$ cat src/rtl/piso_pkg.sv
// piso_pkg: shared state encoding and default word width for the serializer
package piso_pkg;
  localparam int WIDTH_DEF = 8;
  typedef enum logic {IDLE, SHIFT} state_t;
endpackage

$ cat src/rtl/bit_cnt.sv
// bit_cnt: loadable down-counter with enable that parks at zero and flags it
module bit_cnt #(
  parameter int W = 3
) (
  input  logic         clk,
  input  logic         reset,
  input  logic         load,
  input  logic         en,
  input  logic [W-1:0] load_val,
  output logic         zero
);
  logic [W-1:0] cnt;
  // load takes priority; counting stops at zero so it never wraps
  always_ff @(posedge clk or negedge reset)
    if (!reset) cnt <= '0;
    else if (load) cnt <= load_val;
    else if (en && !zero) cnt <= cnt - 1'b1;
  assign zero = (cnt == '0);
endmodule

$ cat src/rtl/reg8_piso.sv
// reg8_piso: parallel-in serial-out shifter with tick-paced bits and back-to-back reload
module reg8_piso import piso_pkg::*; #(
  parameter int WIDTH     = WIDTH_DEF,
  parameter bit MSB_FIRST = 1'b1
) (
  input  logic             clk,
  input  logic             reset,
  input  logic             pl,
  input  logic [WIDTH-1:0] in,
  input  logic             tick,
  output logic             ready,
  output logic             sout,
  output logic             bit_valid,
  output logic             done
);
  localparam int CW = $clog2(WIDTH);
  state_t           state, state_nx;
  logic [WIDTH-1:0] sr;
  logic             zero, shifting, last, accept;
  // outputs derive from state and the registered word; the final tick opens the reload window
  always_comb begin
    shifting  = (state == SHIFT);
    last      = shifting & zero & tick;
    ready     = !shifting | last;
    accept    = pl & ready;
    state_nx  = accept ? SHIFT : (last ? IDLE : state);
    done      = last;
    bit_valid = shifting;
    sout      = shifting & (MSB_FIRST ? sr[WIDTH-1] : sr[0]);
  end
  // state register
  always_ff @(posedge clk or negedge reset)
    if (!reset) state <= IDLE;
    else state <= state_nx;
  // shift register: capture on accept, advance on tick, clear once the frame ends
  always_ff @(posedge clk or negedge reset)
    if (!reset) sr <= '0;
    else if (accept) sr <= in;
    else if (shifting && tick && !zero) sr <= MSB_FIRST ? {sr[WIDTH-2:0], 1'b0} : {1'b0, sr[WIDTH-1:1]};
    else if (last) sr <= '0;
  bit_cnt #(.W(CW)) u_cnt (
    .clk      (clk),
    .reset    (reset),
    .load     (accept),
    .en       (shifting & tick),
    .load_val (CW'(WIDTH - 1)),
    .zero     (zero)
  );
endmodule

$ cat config.mk
export PLATFORM = asap7
export DESIGN_NAME = reg8_piso
export DESIGN_NICKNAME = d
export VERILOG_FILES = /design/src/rtl/piso_pkg.sv /design/src/rtl/bit_cnt.sv /design/src/rtl/reg8_piso.sv
export SDC_FILE = /design/constraint.sdc
export NUM_CORES = 1
export LEC_CHECK = 0
export BUFFER_PORTS_ARGS = -buffer_cell BUFx2_ASAP7_75t_R
export CAP_MARGIN = 20
export CORE_MARGIN = 1
export CORE_UTILIZATION = 55
export CORNER = BC
export DETAILED_ROUTE_END_ITERATION = 8
export HOLD_SLACK_MARGIN = 6.0
export PLACE_DENSITY = 0.76
export SLEW_MARGIN = 0
export SYNTH_ARGS = -nofsm -noshare
export SYNTH_HDL_FRONTEND = slang
export SYNTH_HIERARCHICAL = 1
export SYNTH_MINIMUM_KEEP_SIZE = 0
export SYNTH_SLANG_ARGS = --single-unit
$ cat constraint.sdc
# times in ps, capacitances in fF
create_clock -name clk -period 260 [get_ports clk]
set_clock_uncertainty 10 [all_clocks]
set_input_delay 52 -clock clk [delete_from_list [all_inputs] [get_ports clk]]
set_output_delay 52 -clock clk [all_outputs]
set_load 10 [all_outputs]
$ cat asap7_excerpts/config.mk
# From asap7/config.mk (excerpt)
# The design's config.mk overrides what is set with ?=.
export DONT_USE_CELLS          = *x1p*_ASAP7* *xp*_ASAP7*
export DONT_USE_CELLS          += SDF* ICG*
export IO_PLACER_H             ?= M4
export IO_PLACER_V             ?= M5
export PLACE_DENSITY ?= 0.60
export MIN_ROUTING_LAYER       ?= M2
export MIN_CLK_ROUTING_LAYER   ?= M4
export MAX_ROUTING_LAYER       ?= M7
$ cat asap7_excerpts/tech.lef
# From asap7/lef/asap7_tech_1x_201209.lef (excerpt)
LAYER M2
  TYPE ROUTING ;
  DIRECTION HORIZONTAL ;
  WIDTH 0.018 ;
  PITCH 0.045 0.036 ;
END M2
LAYER M3
  TYPE ROUTING ;
  DIRECTION VERTICAL ;
  PITCH 0.036 ;
  WIDTH 0.018 ;
END M3
LAYER M4
  TYPE ROUTING ;
  DIRECTION HORIZONTAL ;
  PITCH 0.048 ;
  WIDTH 0.024 ;
END M4
LAYER M5
  TYPE ROUTING ;
  DIRECTION VERTICAL ;
  PITCH 0.048 ;
  WIDTH 0.024 ;
END M5
LAYER M6
  TYPE ROUTING ;
  DIRECTION HORIZONTAL ;
  PITCH 0.064 ;
  WIDTH 0.032 ;
END M6
LAYER M7
  TYPE ROUTING ;
  DIRECTION VERTICAL ;
  PITCH 0.064 ;
  WIDTH 0.032 ;
  TYPE ROUTING ;
  DIRECTION VERTICAL ;
END M7
# From asap7/lef/asap7sc7p5t_28_R_1x_220121a.lef (excerpt)
SITE asap7sc7p5t
  CLASS CORE ;
  SIZE 0.054 BY 0.270 ;
END asap7sc7p5t
$ cat asap7_excerpts/setRC.tcl
# From asap7/setRC.tcl (excerpt)
# kohm/um and fF/um, for estimates until the routed wires are extracted.
set_layer_rc -layer M2 -resistance 4.62311E-02 -capacitance 1.84542E-01
set_layer_rc -layer M3 -resistance 3.63251E-02 -capacitance 1.53955E-01
set_layer_rc -layer M4 -resistance 2.03083E-02 -capacitance 1.89434E-01
set_layer_rc -layer M5 -resistance 1.93005E-02 -capacitance 1.71593E-01
set_layer_rc -layer M6 -resistance 1.18619E-02 -capacitance 1.76146E-01
set_layer_rc -layer M7 -resistance 1.25311E-02 -capacitance 1.47030E-01
set_wire_rc -signal -resistance 3.23151E-02 -capacitance 1.73323E-01
set_wire_rc -clock -resistance 5.13971E-02 -capacitance 1.44549E-01
$ cat asap7_excerpts/cells.lib
/* Excerpt of the cell library that the flow read, with its values unchanged. It holds, for a
   selection of cell families, the type with the most total area after synthesis of run 1. Some
   cells of the worst setup path after layout of run 1 are included. Delay tables are given for some
   arcs of that path, cut to the rows and columns near its slews and loads. Units and nominal
   conditions, the same in each file, are given once. Other cells, attributes and tables are
   omitted. */
/* asap7/lib/NLDM/asap7sc7p5t_AO_RVT_FF_nldm_211120.lib.gz */
library (asap7sc7p5t_AO_RVT_FF_nldm_211120) {
  delay_model : table_lookup;
  capacitive_load_unit (1,ff);
  leakage_power_unit : "1pW";
  time_unit : "1ps";
  voltage_unit : "1V";
  nom_temperature : 0;
  nom_voltage : 0.77;
  operating_conditions (PVT_0P77V_0C) {
    process : 1;
    temperature : 0;
    voltage : 0.77;
  }
  lu_table_template (delay_template_7x7_x1) {
    variable_1 : input_net_transition;
    variable_2 : total_output_net_capacitance;
  }
  cell (AO211x2_ASAP7_75t_R) {
    area : 0.23328;
    leakage_power () {
      value : 124.736;
    }
    pin (Y) {
      direction : output;
      function : "(A1 * A2) + (B) + (C)";
    }
    pin (A1) {
      direction : input;
      capacitance : 0.99904;
    }
    pin (A2) {
      direction : input;
      capacitance : 0.946684;
    }
    pin (B) {
      direction : input;
      capacitance : 0.903784;
    }
    pin (C) {
      direction : input;
      capacitance : 0.944065;
    }
  }
  cell (AO21x2_ASAP7_75t_R) {
    area : 0.10206;
    pin (Y) {
      direction : output;
      function : "(A1 * A2) + (B)";
      timing () {
        related_pin : "A2";
        timing_sense : positive_unate;
        timing_type : combinational;
        cell_rise (delay_template_7x7_x1) {
          index_1 ("10, 20, 40");
          index_2 ("5.76, 11.52, 23.04");
          values ( \
            "23.4483, 31.4018, 46.6684", \
            "26.057, 33.9967, 49.3432", \
            "29.9545, 37.9342, 53.3079" \
          );
        }
      }
    }
    pin (A1) {
      direction : input;
      capacitance : 0.619635;
    }
    pin (A2) {
      direction : input;
      capacitance : 0.635558;
    }
    pin (B) {
      direction : input;
      capacitance : 0.635811;
    }
  }
}
/* asap7/lib/NLDM/asap7sc7p5t_INVBUF_RVT_FF_nldm_220122.lib.gz */
library (asap7sc7p5t_INVBUF_RVT_FF_nldm_211120) {
  lu_table_template (delay_template_7x7_x1) {
    variable_1 : input_net_transition;
    variable_2 : total_output_net_capacitance;
  }
  cell (BUFx2_ASAP7_75t_R) {
    area : 0.0729;
    pin (Y) {
      direction : output;
      function : "A";
      timing () {
        related_pin : "A";
        timing_sense : positive_unate;
        timing_type : combinational;
        cell_rise (delay_template_7x7_x1) {
          index_1 ("20, 40, 80");
          index_2 ("5.76, 11.52");
          values ( \
            "23.4934, 31.2509", \
            "27.2907, 35.1222", \
            "32.3042, 40.0777" \
          );
        }
      }
    }
    pin (A) {
      direction : input;
      capacitance : 0.577042;
    }
  }
  cell (INVx1_ASAP7_75t_R) {
    area : 0.04374;
    leakage_power () {
      value : 32.6162;
    }
    pin (Y) {
      direction : output;
      function : "!A";
    }
    pin (A) {
      direction : input;
      capacitance : 0.683716;
    }
  }
}
/* asap7/lib/NLDM/asap7sc7p5t_OA_RVT_FF_nldm_211120.lib.gz */
library (asap7sc7p5t_OA_RVT_FF_nldm_211120) {
  cell (OA31x2_ASAP7_75t_R) {
    area : 0.2187;
    leakage_power () {
      value : 137.086;
    }
    pin (Y) {
      direction : output;
      function : "(A1 * B1) + (A2 * B1) + (A3 * B1)";
    }
    pin (A1) {
      direction : input;
      capacitance : 0.976859;
    }
    pin (A2) {
      direction : input;
      capacitance : 0.981166;
    }
    pin (A3) {
      direction : input;
      capacitance : 1.15869;
    }
    pin (B1) {
      direction : input;
      capacitance : 0.556164;
    }
  }
}
/* asap7/lib/NLDM/asap7sc7p5t_SIMPLE_RVT_FF_nldm_211120.lib.gz */
library (asap7sc7p5t_SIMPLE_RVT_FF_nldm_250407) {
  lu_table_template (delay_template_7x7) {
    variable_1 : input_net_transition;
    variable_2 : total_output_net_capacitance;
  }
  cell (AND3x1_ASAP7_75t_R) {
    area : 0.08748;
    cell_leakage_power : 64.4823;
    leakage_power () {
      value : 64.4823;
    }
    pin (Y) {
      direction : output;
      function : "(A * B * C)";
      timing () {
        related_pin : "B";
        timing_sense : positive_unate;
        timing_type : combinational;
        cell_rise (delay_template_7x7) {
          index_1 ("10, 20, 40, 80");
          index_2 ("1.44, 2.88");
          values ( \
            "20.3156, 24.7689", \
            "22.1907, 26.653", \
            "24.9614, 29.5257", \
            "28.9676, 33.5729" \
          );
        }
      }
    }
    pin (A) {
      direction : input;
      capacitance : 0.653322;
    }
    pin (B) {
      direction : input;
      capacitance : 0.612447;
    }
    pin (C) {
      direction : input;
      capacitance : 0.645417;
    }
  }
}
/* asap7/lib/NLDM/asap7sc7p5t_SEQ_RVT_FF_nldm_220123.lib */
library (asap7sc7p5t_SEQ_RVT_FF_nldm_220123) {
  lu_table_template (delay_template_7x7) {
    variable_1 : input_net_transition;
    variable_2 : total_output_net_capacitance;
  }
  cell (DFFASRHQNx1_ASAP7_75t_R) {
    area : 0.37908;
    leakage_power () {
      value : 190.671;
    }
    pin (QN) {
      direction : output;
      function : "IQN";
      timing () {
        related_pin : "CLK";
        timing_sense : non_unate;
        timing_type : rising_edge;
        cell_rise (delay_template_7x7) {
          index_1 ("10, 20, 40");
          index_2 ("2.88, 5.76, 11.52");
          values ( \
            "47.8334, 57.5094, 74.0094", \
            "50.5411, 60.2201, 76.7139", \
            "54.4694, 64.1477, 80.6348" \
          );
        }
      }
    }
    pin (CLK) {
      direction : input;
      capacitance : 0.503152;
    }
    pin (D) {
      direction : input;
      capacitance : 0.623429;
    }
    pin (RESETN) {
      direction : input;
      capacitance : 0.802909;
    }
    pin (SETN) {
      direction : input;
      capacitance : 1.16446;
    }
    ff (IQN,IQNN) {
      clear : "!SETN";
      clocked_on : "CLK";
      next_state : "!D";
      preset : "!RESETN";
    }
  }
}
# == Yosys cells after proc, flatten, opt, wreduce, memory -nomap -nowiden ==
# Index checks and enable logic that the tools add are counted.
# Widths: inputs -> output; s select.
# totals
reg_bits,12
input_bits,12
out_inout_bits,4
wordCells,26
# op_classes
n_addsub,1
n_mux,7
bitwise,6
reduce_logical,9
# op_table
operator,n
$mux 8,3
$mux 3,2
$and 1x1->1,5
$reduce_bool 2->1,2
$logic_and 1x1->1,3
$logic_not 3->1,1
$reduce_bool 3->1,1
$sub 3x1->3 const B,1
$logic_not 1->1,2
$mux 1,2
$or 1x1->1,1

# == Depth between registers and ports, before layout ==
# Gate-level depths: netlist of run 1.
# depth
word_depth,6
ltp_mapped,7
mapped_depth_nobuf,6

# == By module ==
# Netlist of run 1, hierarchy kept.
# modules_own_cells
module,instances,cells_each,area_per_inst_um2
reg8_piso,1,63,9.973
bit_cnt,1,18,2.537

# == Worst setup path before layout of run 1 ==
# Ideal clock, no wire load.
# synth_timing
kind,reg2reg
start,reg u_cnt.cnt[0]
end,reg u_cnt.cnt[1]
setup_ps,14.8
t_arrival_ps,184.3
required_ps,235.2
slack_ps,50.9
path_stages_with_launch,8
path_buffers,1
synth_period_minus_slack_ps,209.1
cell_sequence,DFFASRHQNx1 -> AND3x1 -> AO21x2 -> BUFx6f -> AND2x2 -> INVx4 -> AND5x1 -> AO221x2
# synth_between
elab_chain_cells,6
word_cells_on_any_way,11
cone_classes,1 x add/sub; 2 x mux; 4 x bitwise; 4 x reduce/logical
# synth_rtl
element,line,text
start: declaration,bit_cnt.sv:12,logic [W-1:0] cnt;
start signal: assignment,bit_cnt.sv:16,else if (load) cnt <= load_val;
start signal: assignment,bit_cnt.sv:17,else if (en && !zero) cnt <= cnt - 1'b1;
$logic_not 3->1 (*),bit_cnt.sv:18,assign zero = (cnt == '0);
net zero,reg8_piso.sv:19,"logic zero, shifting, last, accept;"
$and 1x1->1 (*) (2 in a row),reg8_piso.sv:23,last = shifting & zero & tick;
$or 1x1->1 (*),reg8_piso.sv:24,ready = !shifting | last;
net ready,reg8_piso.sv:11,"output logic ready,"
$and 1x1->1 (*),reg8_piso.sv:25,accept = pl & ready;
net accept,reg8_piso.sv:19,
$mux 3 / $reduce_bool 2->1 (equally long branches),n/a,
# The timed path passes the listed nets; every way through them passes the cells marked *. The select of a mux whose other input is x is not followed.
# A chain may end at the register's enable or synchronous reset.

# == Worst setup path in the final report of run 1 ==
# layout_timing
start,reg u_cnt.cnt[1]
end,out ready
# layout_between
elab_chain_cells,4
# layout_rtl
element,line
$logic_not 3->1,bit_cnt.sv:18
net zero,reg8_piso.sv:19
$and 1x1->1 (2 in a row),reg8_piso.sv:23
$or 1x1->1,reg8_piso.sv:24
end: declaration,reg8_piso.sv:11
# The timed path passes the listed nets, and every way through them passes these cells.

# == The excerpt's cells in the synthesized netlist of run 1 ==
# synth_cells_by_type
cell,n,area_um2
DFFASRHQNx1,12,4.549
AO211x2,7,1.633
OA31x2,7,1.531
AND3x1,10,0.875
INVx1,12,0.525
AO21x2,1,0.102
BUFx2,1,0.073
other types (18),31,3.222
all cells,81,12.510

# == Worst setup path after layout of run 1, arc by arc ==
# Extracted parasitics: loads include the wires, and delays are computed at the effective capacitance, not at the whole load.
# layout_path_start
kind,reg2out
launch_clock_arrival_ps,29.1
# layout_arcs
cell,pins,edges,wire_delay_in_ps,in_slew_ps,fanout,output_load_fF,arc_delay_ps,t_out_ps
DFFASRHQNx1,CLK -> QN,rise -> rise,0.0,15.5,5,4.19,53.5,82.6
AND3x1,B -> Y,rise -> rise,0.3,36.2,3,2.27,27.0,109.8
AO21x2,A2 -> Y,rise -> rise,0.2,18.8,11,8.70,29.2,139.2
BUFx2,A -> Y,rise -> rise,0.9,31.3,1,10.14,31.1,171.2
# layout_path_end
t_arrival_ps,172.0
required_ps,198.0
slack_ps,26.0

==> out/results.tsv, run 1 <==
stage	metric	value	unit
run_status	status	complete, no violations	
hold_path	hold_class	input port to asynchronous set/reset pin	
sta	worst_slew_pin_slew	55.3	ps
clock_network	post-cts-setup-buffer-count	0	
setup_path	critPathRequiredTime	198	ps
synth	yosysSeqAreaShare	0.364	
cells_and_area	diodes	0	
cells_and_area	fill_cells	103	
synth	netlist_instances	81	
global_routing	grt_use_total	0.0609	
place	dp_cells	139	
clock_network	cts-buffers-inserted	3	
cells_and_area	syn2layout_area_growth	18.9	%
clock_network	cts_tree	built	
clock_network	clk_path_buf_depth	2	
sta	finalMaxSlewViolations	0	
sta	max_freq	4270	MHz
global_routing	grt_pass1_wl	339	µm
drt	wl_per_cell	1.46	µm
sta	setup_viol	0	
power	ir_drop	7.70	mV
sta	finalCriticalPeriod	234	ps
cells_and_area	drive_above_1_share	0.389	
floorplan	core_region_area	21.6	µm²
drt	via_count	855	
floorplan	ios	16	
drt	via_per_inst	6.02	
setup_path	cp-end-kind	output port	
sta	slew_headroom	0.827	
floorplan	die-width	6.77	µm
setup_path	max_stage_delay	54	ps
sta	tns	0	ps
setup_path	worstPathMaxFanout	11	
drt	route.final.wire_length	208	µm
sta	finalCritPeriodShare	0.900	
floorplan	die_area	45.8	µm²
synth	syn_avg_cell_area	0.154	µm²
global_routing	first_global_vias	836	
place	gp_congestion	0.482	
flow_run	drv_cap	0	
power	power_density	27800	nW/µm²
setup_path	path_cells	AND3x1 -> AO21x2 -> BUFx2	
clock_network	cts_hold_buf	0	
drt	drt-initial-drc-count	14	
place	io_buffers	15	
clock_network	clock_latency	29	ps
place	post-place-ws	51.8	ps
sta	setup_ws	26.0	ps
sta	rsz0062_at_grt	no	
global_routing	overflow	0	
global_routing	grt_max_degree	19	
synth	synth-seq-cells	12	
setup_path	crit_start	u_cnt/cnt[1]$_DFFE_PN0P_	
power	power.total	0.000414	W
drt	first_pass_iters	2	
clock_network	ctsResizeCount	0	
drt	drc_errors	0	
clock_network	cts_root_buf	BUFx2	
cells_and_area	instances_no_fill	142	
setup_path	arrival	172	ps
clock_network	htreeDepth	1	
floorplan	die_height	6.77	µm
setup_path	crit_path_start_kind	register	
synth	synth.distinct_cells	25	
setup_path	setup.worst_path.class	register to output port	
synth	synth.cell_area	12.5	µm²
place	hpwl	161	µm
drt	ant_nets	0	
setup_path	crit_slowest_cell	DFFASRHQNx1	
cells_and_area	fin_util	0.690	
floorplan	std_cell_rows	17	
cells_and_area	final_nets	122	
setup_path	worstReg2RegStart	u_cnt/cnt[1]$_DFFE_PN0P_	
power	leakage	6.16	nW
sta	finalHoldViolations	0	
floorplan	initial_core_util	0.580	
clock_network	cts.sinks	12	
synth	yosysWarnings	33	
clock_network	clk_pin_slew	15	ps
## critical path, delay by kind of cell (launching register included)
kind | cells | cell delay, ps
flops | 1 | 53
buf+inv | 1 | 31
compound gates | 1 | 29
simple gates | 1 | 27
## cell usage after synthesis, drive strengths merged
master,instances,area [µm²]
TIEHI,2,0.0875
AO221,1,0.160
NAND2,2,0.175
OAI21,1,0.117
NOR2,2,0.175
OA31,7,1.53
AND2,3,0.321
INV,14,0.685
AOI22,1,0.146
AND3,10,0.875
DFFASRHQN,12,4.55
AO211,7,1.63
BUF,5,0.598
OA21,2,0.204
AND4,7,0.714
AND5,1,0.117
AO32,1,0.117
AOI21,1,0.117
AO21,2,0.190
## flip-flops by register name, summed over array words and instances, names as in the netlist
name	cells
sr	8
bit_valid	1
u_cnt/cnt	3
## layer usage
layer | up-vias | track usage | wire [µm]
M1 | 330 | - | -
M2 | 456 | 0.126 | 70
M3 | 52 | 0.126 | 109
M4 | 17 | 0.0183 | 14
M5 | 0 | 0.0276 | 14
M6 | 0 | 0 | 0
M7 | - | 0 | 0
## cell type report
type	instances	area (µm²)	area share
multi-input cells	48	6.59	0.443
flip-flops and latches	12	4.55	0.306
repair buffers	16	1.18	0.0794
well taps	34	0.991	0.0667
inverters	14	0.685	0.0461
tie cells	15	0.656	0.0441
clock buffers	3	0.219	0.0147
## cells by family (layout without fill, tap and decap cells)
| logic type | count (synthesis) | in the layout | synth area share |
|---|---|---|---|
| AND/OR/NAND/NOR | 25 | 25 | 0.190 |
| AO/OA/AOI/OAI | 23 | 23 | 0.337 |
| buffers and inverters | 19 | 33 | 0.103 |
| flip-flops | 12 | 12 | 0.364 |
| other | 2 | 15 | 0.00699 |
## layout by cell type (no fill, tap or decap), drive strengths merged
cell type  instances
AND2               3
OAI21              1
NAND2              2
BUF               19
OA21               2
NOR2               2
TIEHI             15
INV               14
AO32               1
AND4               7
DFFASRHQN         12
OA31               7
AND3              10
AOI22              1
AND5               1
AO211              7
AOI21              1
AO21               2
AO221              1
## path summary, 6_finish.rpt
path	endpoint	slack, ps	cells past startpoint
min	u_cnt/cnt[1]$_DFFE_PN0P_	13	1
max in group asynchronous	sr[6]$_DFFE_PN0P_	217	1
max	ready	26	3
max reg2reg	u_cnt/cnt[1]$_DFFE_PN0P_	48	6
min reg2reg	sr[0]$_DFFE_PN0P_	36	2
min in group clk	sr[0]$_DFFE_PN0P_	27	2
## stage by stage
stage | hold WS [ps] | instance area (µm²)
3_5_place_dp | 36.5 | 14.7
2_1_floorplan | 25.1 | 13.1
4_1_cts | 13.2 | 14.9
6_report | 12.9 | 14.9
3_3_place_gp | 36.3 | 14.7
5_1_grt | 13.4 | 14.9
## power breakdown
group          internal (W)  switching, W  total (W)  leakage [nW]
registers          0.000115     0.0000228   0.000138          1.39
clock network     0.0000156     0.0000214  0.0000370         0.130
logic              0.000105      0.000134   0.000239          4.64
total              0.000235      0.000178   0.000414          6.16
(Power assumes the default switching activity.)
==> run 2: changes to the inputs <==
GPL_TIMING_DRIVEN = 0   (was unset)
==> run 2 against run 1 <==
First-iteration DRC count up 21%. Clock-buffer cell count is 1 higher. Wire length increased by 1.4%. Final area grew 4.1%. Register-to-register slack hardly changed. Cell count is 2.8% higher. Largest cell class unchanged. Largest power group unchanged. Die area is the same. Non-clock buffer count rose by 3. Sequential cell count did not move. Fmax down 2.2%. Global-route usage up 0.56 points. Via count down 0.82%.
==> out/results.tsv, run 2 (synthesis results as in run 1) <==
stage	metric	value	unit	change
cells_and_area	syn2layout_area_growth	23.8	%	
drt	route.final.wire_length	211	µm	+1.4%
run_status	status	complete, no violations		
clock_network	cts.sinks	12		unchanged
drt	wl_per_cell	1.45	µm	-1.3%
power	power.total	0.000446	W	+7.7%
setup_path	worstPathMaxFanout	10		-1
place	gp_congestion	0.515		+6.9%
floorplan	die-width	6.77	µm	unchanged
clock_network	htreeDepth	1		unchanged
sta	finalMaxSlewViolations	0		unchanged
floorplan	core_region_area	21.6	µm²	unchanged
clock_network	cts_tree	built		
cells_and_area	multi_input_area	6.59	µm²	unchanged
cells_and_area	final_common_cell	BUFx2		
power	power_density	28800	nW/µm²	+3.5%
sta	setup_viol	0		unchanged
drt	via_count	848		-0.82%
cells_and_area	largest_register_ff_count	8		unchanged
cells_and_area	diodes	0		unchanged
clock_network	clk_pin_slew	17	ps	about the same
clock_network	ctsResizeCount	0		unchanged
sta	max_freq	4180	MHz	-2.2%
setup_path	setup.worst_path.class	register to output port		
drt	ant_nets	0		unchanged
floorplan	std_cell_rows	17		unchanged
cells_and_area	fill_cells	124		+20%
cells_and_area	fin_util	0.718		+0.0284
clock_network	cts_hold_buf	0		unchanged
clock_network	cts-buffers-inserted	3		unchanged
cells_and_area	regMostFlops	sr		
sta	tns	0	ps	unchanged
setup_path	crit_path_start_kind	register		
clock_network	clk_path_buf_depth	2		unchanged
global_routing	first_global_vias	896		+7.2%
sta	worst_slew_pin_slew	54.0	ps	-1.29 ps
setup_path	arrival	177	ps	+5 ps
cells_and_area	final_cell_mix	BUFx2 (18), TIEHIx1 (15), INVx1 (12), DFFASRHQNx1 (12), AND3x1 (10)		
clock_network	post-cts-setup-buffer-count	0		unchanged
sta	whs	11.0	ps	-1.95 ps
place	hpwl	167	µm	+3.6%
sta	finalCritPeriodShare	0.920		+0.0203
global_routing	grt_max_degree	13		-6
setup_path	critPathRequiredTime	198	ps	about the same
sta	finalCriticalPeriod	239	ps	+5.28 ps
global_routing	overflow	0		unchanged
sta	rsz0062_at_grt	no		
sta	slew_headroom	0.831		+0.00404
drt	via_per_inst	5.81		-3.5%
setup_path	cp-end-kind	output port		
cells_and_area	final_nets	125		+2.5%
power	ir_drop	8.97	mV	+16%
floorplan	die_height	6.77	µm	unchanged
floorplan	die_area	45.8	µm²	unchanged
floorplan	ios	16		unchanged
power	leakage	6.83	nW	+11%
clock_network	clock_latency	30	ps	about the same
cells_and_area	final-seq-area	4.55	µm²	unchanged
clock_network	cts_root_buf	BUFx2		
cells_and_area	drive_above_1_share	0.411		+0.0218
drt	drt-initial-drc-count	17		+3
sta	finalHoldViolations	0		unchanged
drt	drc_errors	0		unchanged
floorplan	initial_core_util	0.580		unchanged
flow_run	drv_cap	0		unchanged
hold_path	hold_class	input port to asynchronous set/reset pin		
place	io_buffers	14		-1
global_routing	grt_use_total	0.0665		+0.00555
global_routing	grt_pass1_wl	364	µm	+7.4%
drt	first_pass_iters	3		+1
[run 2: critical path, cell delays in order (launching register included)]
cell         delay [ps]
DFFASRHQNx1          58
INVx3                23
BUFx6f               20
AND3x1               18
BUFx2                26
[run 2: power by group]
part           switching (W)  total [W]  internal (W)
sequential         0.0000227   0.000137      0.000115
combinational       0.000136   0.000252      0.000116
clock              0.0000239  0.0000566     0.0000327
total               0.000182   0.000446      0.000263
[run 2: final timing paths]
path / from / end / cells after the start / slack [ps]
worst max-delay path: bit_valid$_DFFE_PN0P_ / done / 4 / 21
worst min-delay path: reset / u_cnt/cnt[0]$_DFFE_PN0P_ / 1 / 11
worst max register to register: u_cnt/cnt[0]$_DFFE_PN0P_ / u_cnt/cnt[1]$_DFFE_PN0P_ / 7 / 47
worst min register to register: sr[0]$_DFFE_PN0P_ / sr[0]$_DFFE_PN0P_ / 2 / 37
max in group asynchronous: reset / sr[3]$_DFFE_PN0P_ / 1 / 219
min in group clk: in[0] / sr[0]$_DFFE_PN0P_ / 2 / 26
[run 2: layer usage]
layer	share of wire	GRT usage	vias up	routed length, µm
M7	0	0	-	0
M2	0.35	0.126	452	73
M5	0.076	0.0394	2	16
M1	-	-	337	-
M3	0.51	0.136	40	107
M6	0	0	0	0
M4	0.057	0.0250	17	12
[run 2: area by class of cell]
cell class                 count  area share
clock buffer                   4      0.0254
inverter                      14      0.0443
tap                           34      0.0640
tie                           15      0.0424
buffer                         5      0.0386
multi-input combinational     48       0.426
sequential                    12       0.294
timing repair buffer          14      0.0659
[run 2: metrics by stage]
stage          cells  area, µm²  worst slack, ps
2_1_floorplan     94       13.1             50.9
3_3_place_gp     142       15.1             51.1
3_5_place_dp     142       15.1             50.1
4_1_cts          146       15.5             20.1
5_1_grt          146       15.5             14.7
6_report         146       15.5             20.7
==> run 3: changes to the inputs <==
BUFFER_PORTS_ARGS = -buffer_cell BUFx4_ASAP7_75t_R   (was -buffer_cell BUFx2_ASAP7_75t_R)
CTS_CLUSTER_SIZE = 25   (was unset)
==> run 3 against run 2 <==
Hold slack worse by 0.48 ps. Critical endpoint unchanged. Fmax is 0.73% higher. Non-clock buffer count stayed put. Final area is 1.5% higher. First-iteration DRC count is 12% lower. Die area stayed put. Combinational power is 3% higher. Sequential cell count stayed put. Global-route usage is 0.52 points lower. Via count is 0.12% higher.
==> out/results.tsv, run 3 (synthesis results as in run 1) <==
stage	metric	value	unit	change
setup_path	crit_start	bit_valid$_DFFE_PN0P_		
sta	finalCriticalPeriod	238	ps	-1.74 ps
drt	drt-initial-drc-count	15		-2
place	dp_cells	142		unchanged
place	io_buffers	14		unchanged
setup_path	cp.depth	4		unchanged
hold_path	hold_class	input port to asynchronous set/reset pin		
drt	via_count	849		+0.12%
setup_path	crit_path_start_kind	register		
cells_and_area	largest_register_ff_count	8		unchanged
drt	drc_errors	0		unchanged
clock_network	cts_hold_buf	0		unchanged
setup_path	r2r_setup_slack	48	ps	about the same
power	power_density	27700	nW/µm²	-3.8%
clock_network	htreeDepth	1		unchanged
cells_and_area	diodes	0		unchanged
drt	wl_m3	108	µm	+0.93%
sta	finalHoldViolations	0		unchanged
clock_network	clk_pin_slew	16	ps	about the same
sta	finalCritPeriodShare	0.914		-0.00670
sta	worst_slew_pin_slew	57.8	ps	+3.86 ps
clock_network	cts.sinks	12		unchanged
sta	rsz0062_at_grt	no		
drt	via_per_inst	5.86		+0.81%
cells_and_area	syn2layout_area_growth	25.6	%	
drt	first_pass_iters	2		-1
clock_network	ctsResizeCount	0		unchanged
floorplan	initial_core_util	0.580		unchanged
global_routing	overflow	0		unchanged
global_routing	grt_use_total	0.0612		-0.00525
setup_path	max_stage_delay	58	ps	about the same
cells_and_area	fill_cells	107		-14%
setup_path	critPathRequiredTime	198	ps	about the same
cells_and_area	final_nets	125		unchanged
setup_path	setup.worst_path.class	register to output port		
sta	setup_viol	0		unchanged
clock_network	cts_root_buf	BUFx2		
global_routing	grt_max_degree	13		unchanged
run_status	status	complete, no violations		
global_routing	grt_pass1_wl	344	µm	-5.5%
drt	wl_m4	13	µm	+8.3%
sta	slew_headroom	0.819		-0.0121
floorplan	die-width	6.77	µm	unchanged
power	ir_drop	8.59	mV	-4.2%
floorplan	std_cell_rows	17		unchanged
floorplan	die_height	6.77	µm	unchanged
setup_path	path_cells	INVx3 -> BUFx6f -> AND3x1 -> BUFx4		
setup_path	ff2ff_path_depth	7		unchanged
sta	tns	0	ps	unchanged
cells_and_area	instances_no_fill	145		-0.68%
power	power.total	0.000435	W	-2.3%
setup_path	arrival	176	ps	-2 ps
clock_network	cts_tree	built		
floorplan	core_region_area	21.6	µm²	unchanged
drt	ant_nets	0		unchanged
cells_and_area	postLayoutCellArea	15.7	µm²	+1.5%
floorplan	die_area	45.8	µm²	unchanged
setup_path	cp-end-kind	output port		
place	post-place-ws	50.0	ps	-0.0940 ps
drt	drt-m2-wl	72	µm	-1.4%
floorplan	ios	16		unchanged
place	placed_cell_area	15.5	µm²	+2.7%
power	leakage	7.16	nW	+4.9%
setup_path	worstPathMaxFanout	10		unchanged
sta	max_freq	4210	MHz	+0.73%
setup_path	crit_slowest_cell	DFFASRHQNx1		
sta	finalMaxSlewViolations	0		unchanged
clock_network	cts-buffers-inserted	3		unchanged
clock_network	post-cts-setup-buffer-count	0		unchanged
setup_path	cpLargestDelayFamily	buffers and inverters		
clock_network	clk_path_buf_depth	2		unchanged
cells_and_area	final_cell_mix	TIEHIx1 (15), BUFx4 (14), INVx1 (12), DFFASRHQNx1 (12), AND3x1 (10)		
setup_path	endpoint	done		
cells_and_area	drive_above_1_share	0.405		-0.00531
drt	route.final.wire_length	210	µm	-0.47%
global_routing	first_global_vias	853		-4.8%
cells_and_area	regMostFlops	sr		
drt	wl_per_cell	1.45	µm	+0.21%
clock_network	clock_latency	30	ps	about the same
setup_path	worstReg2RegStart	u_cnt/cnt[1]$_DFFE_PN0P_		
sta	setup_ws	22.4	ps	+1.74 ps
cells_and_area	final_common_cell	TIEHIx1		
flow_run	drv_cap	0		unchanged
setup_path	worstReg2RegEnd	u_cnt/cnt[1]$_DFFE_PN0P_		
place	gp_congestion	0.511		-0.68%
setup_path	crit_buf_inv	3		unchanged
place	hpwl	161	µm	-3.4%
-- run 3: per-stage QoR --
step           hold WS [ps]   util
2_1_floorplan          25.1      -
3_3_place_gp           36.4  0.719
3_5_place_dp           36.6  0.719
4_1_cts                11.0  0.729
5_1_grt                10.6  0.729
6_report               10.5  0.729
-- run 3: worst min path at each step --
| stage | from | to | cells past startpoint |
|---|---|---|---|
| 6_report | reset | u_cnt/cnt[0]$_DFFE_PN0P_ | 1 |
| 5_1_grt | reset | u_cnt/cnt[0]$_DFFE_PN0P_ | 1 |
| 4_1_cts | reset | u_cnt/cnt[2]$_DFFE_PN0P_ | 1 |
| 2_1_floorplan | reset | bit_valid$_DFFE_PN0P_ | 0 |
| 3_3_place_gp | sr[0]$_DFFE_PN0P_ | sr[0]$_DFFE_PN0P_ | 2 |
| 3_5_place_dp | sr[0]$_DFFE_PN0P_ | sr[0]$_DFFE_PN0P_ | 2 |
-- run 3: area by class of cell --
class / instances / area [µm²] / area share
buffer: 5 / 0.598 / 0.0380
clock buffer: 3 / 0.219 / 0.0139
tie: 15 / 0.656 / 0.0417
tap: 34 / 0.991 / 0.0631
sequential: 12 / 4.55 / 0.289
multi-input combinational: 48 / 6.59 / 0.419
inverter: 14 / 0.685 / 0.0436
timing repair buffer: 14 / 1.43 / 0.0909
-- run 3: metal layers --
layer  share of wire  track usage
M5             0.071       0.0276
M6                 0            0
M3              0.51        0.127
M7                 0            0
M2              0.34        0.126
M4             0.062       0.0173
-- run 3: report_power, final --
part | leakage, nW | switching (W) | internal (W)
Clock | 0.130 | 0.0000220 | 0.0000156
Sequential | 1.39 | 0.0000225 | 0.000115
Combinational | 5.64 | 0.000136 | 0.000124
Total | 7.16 | 0.000180 | 0.000255
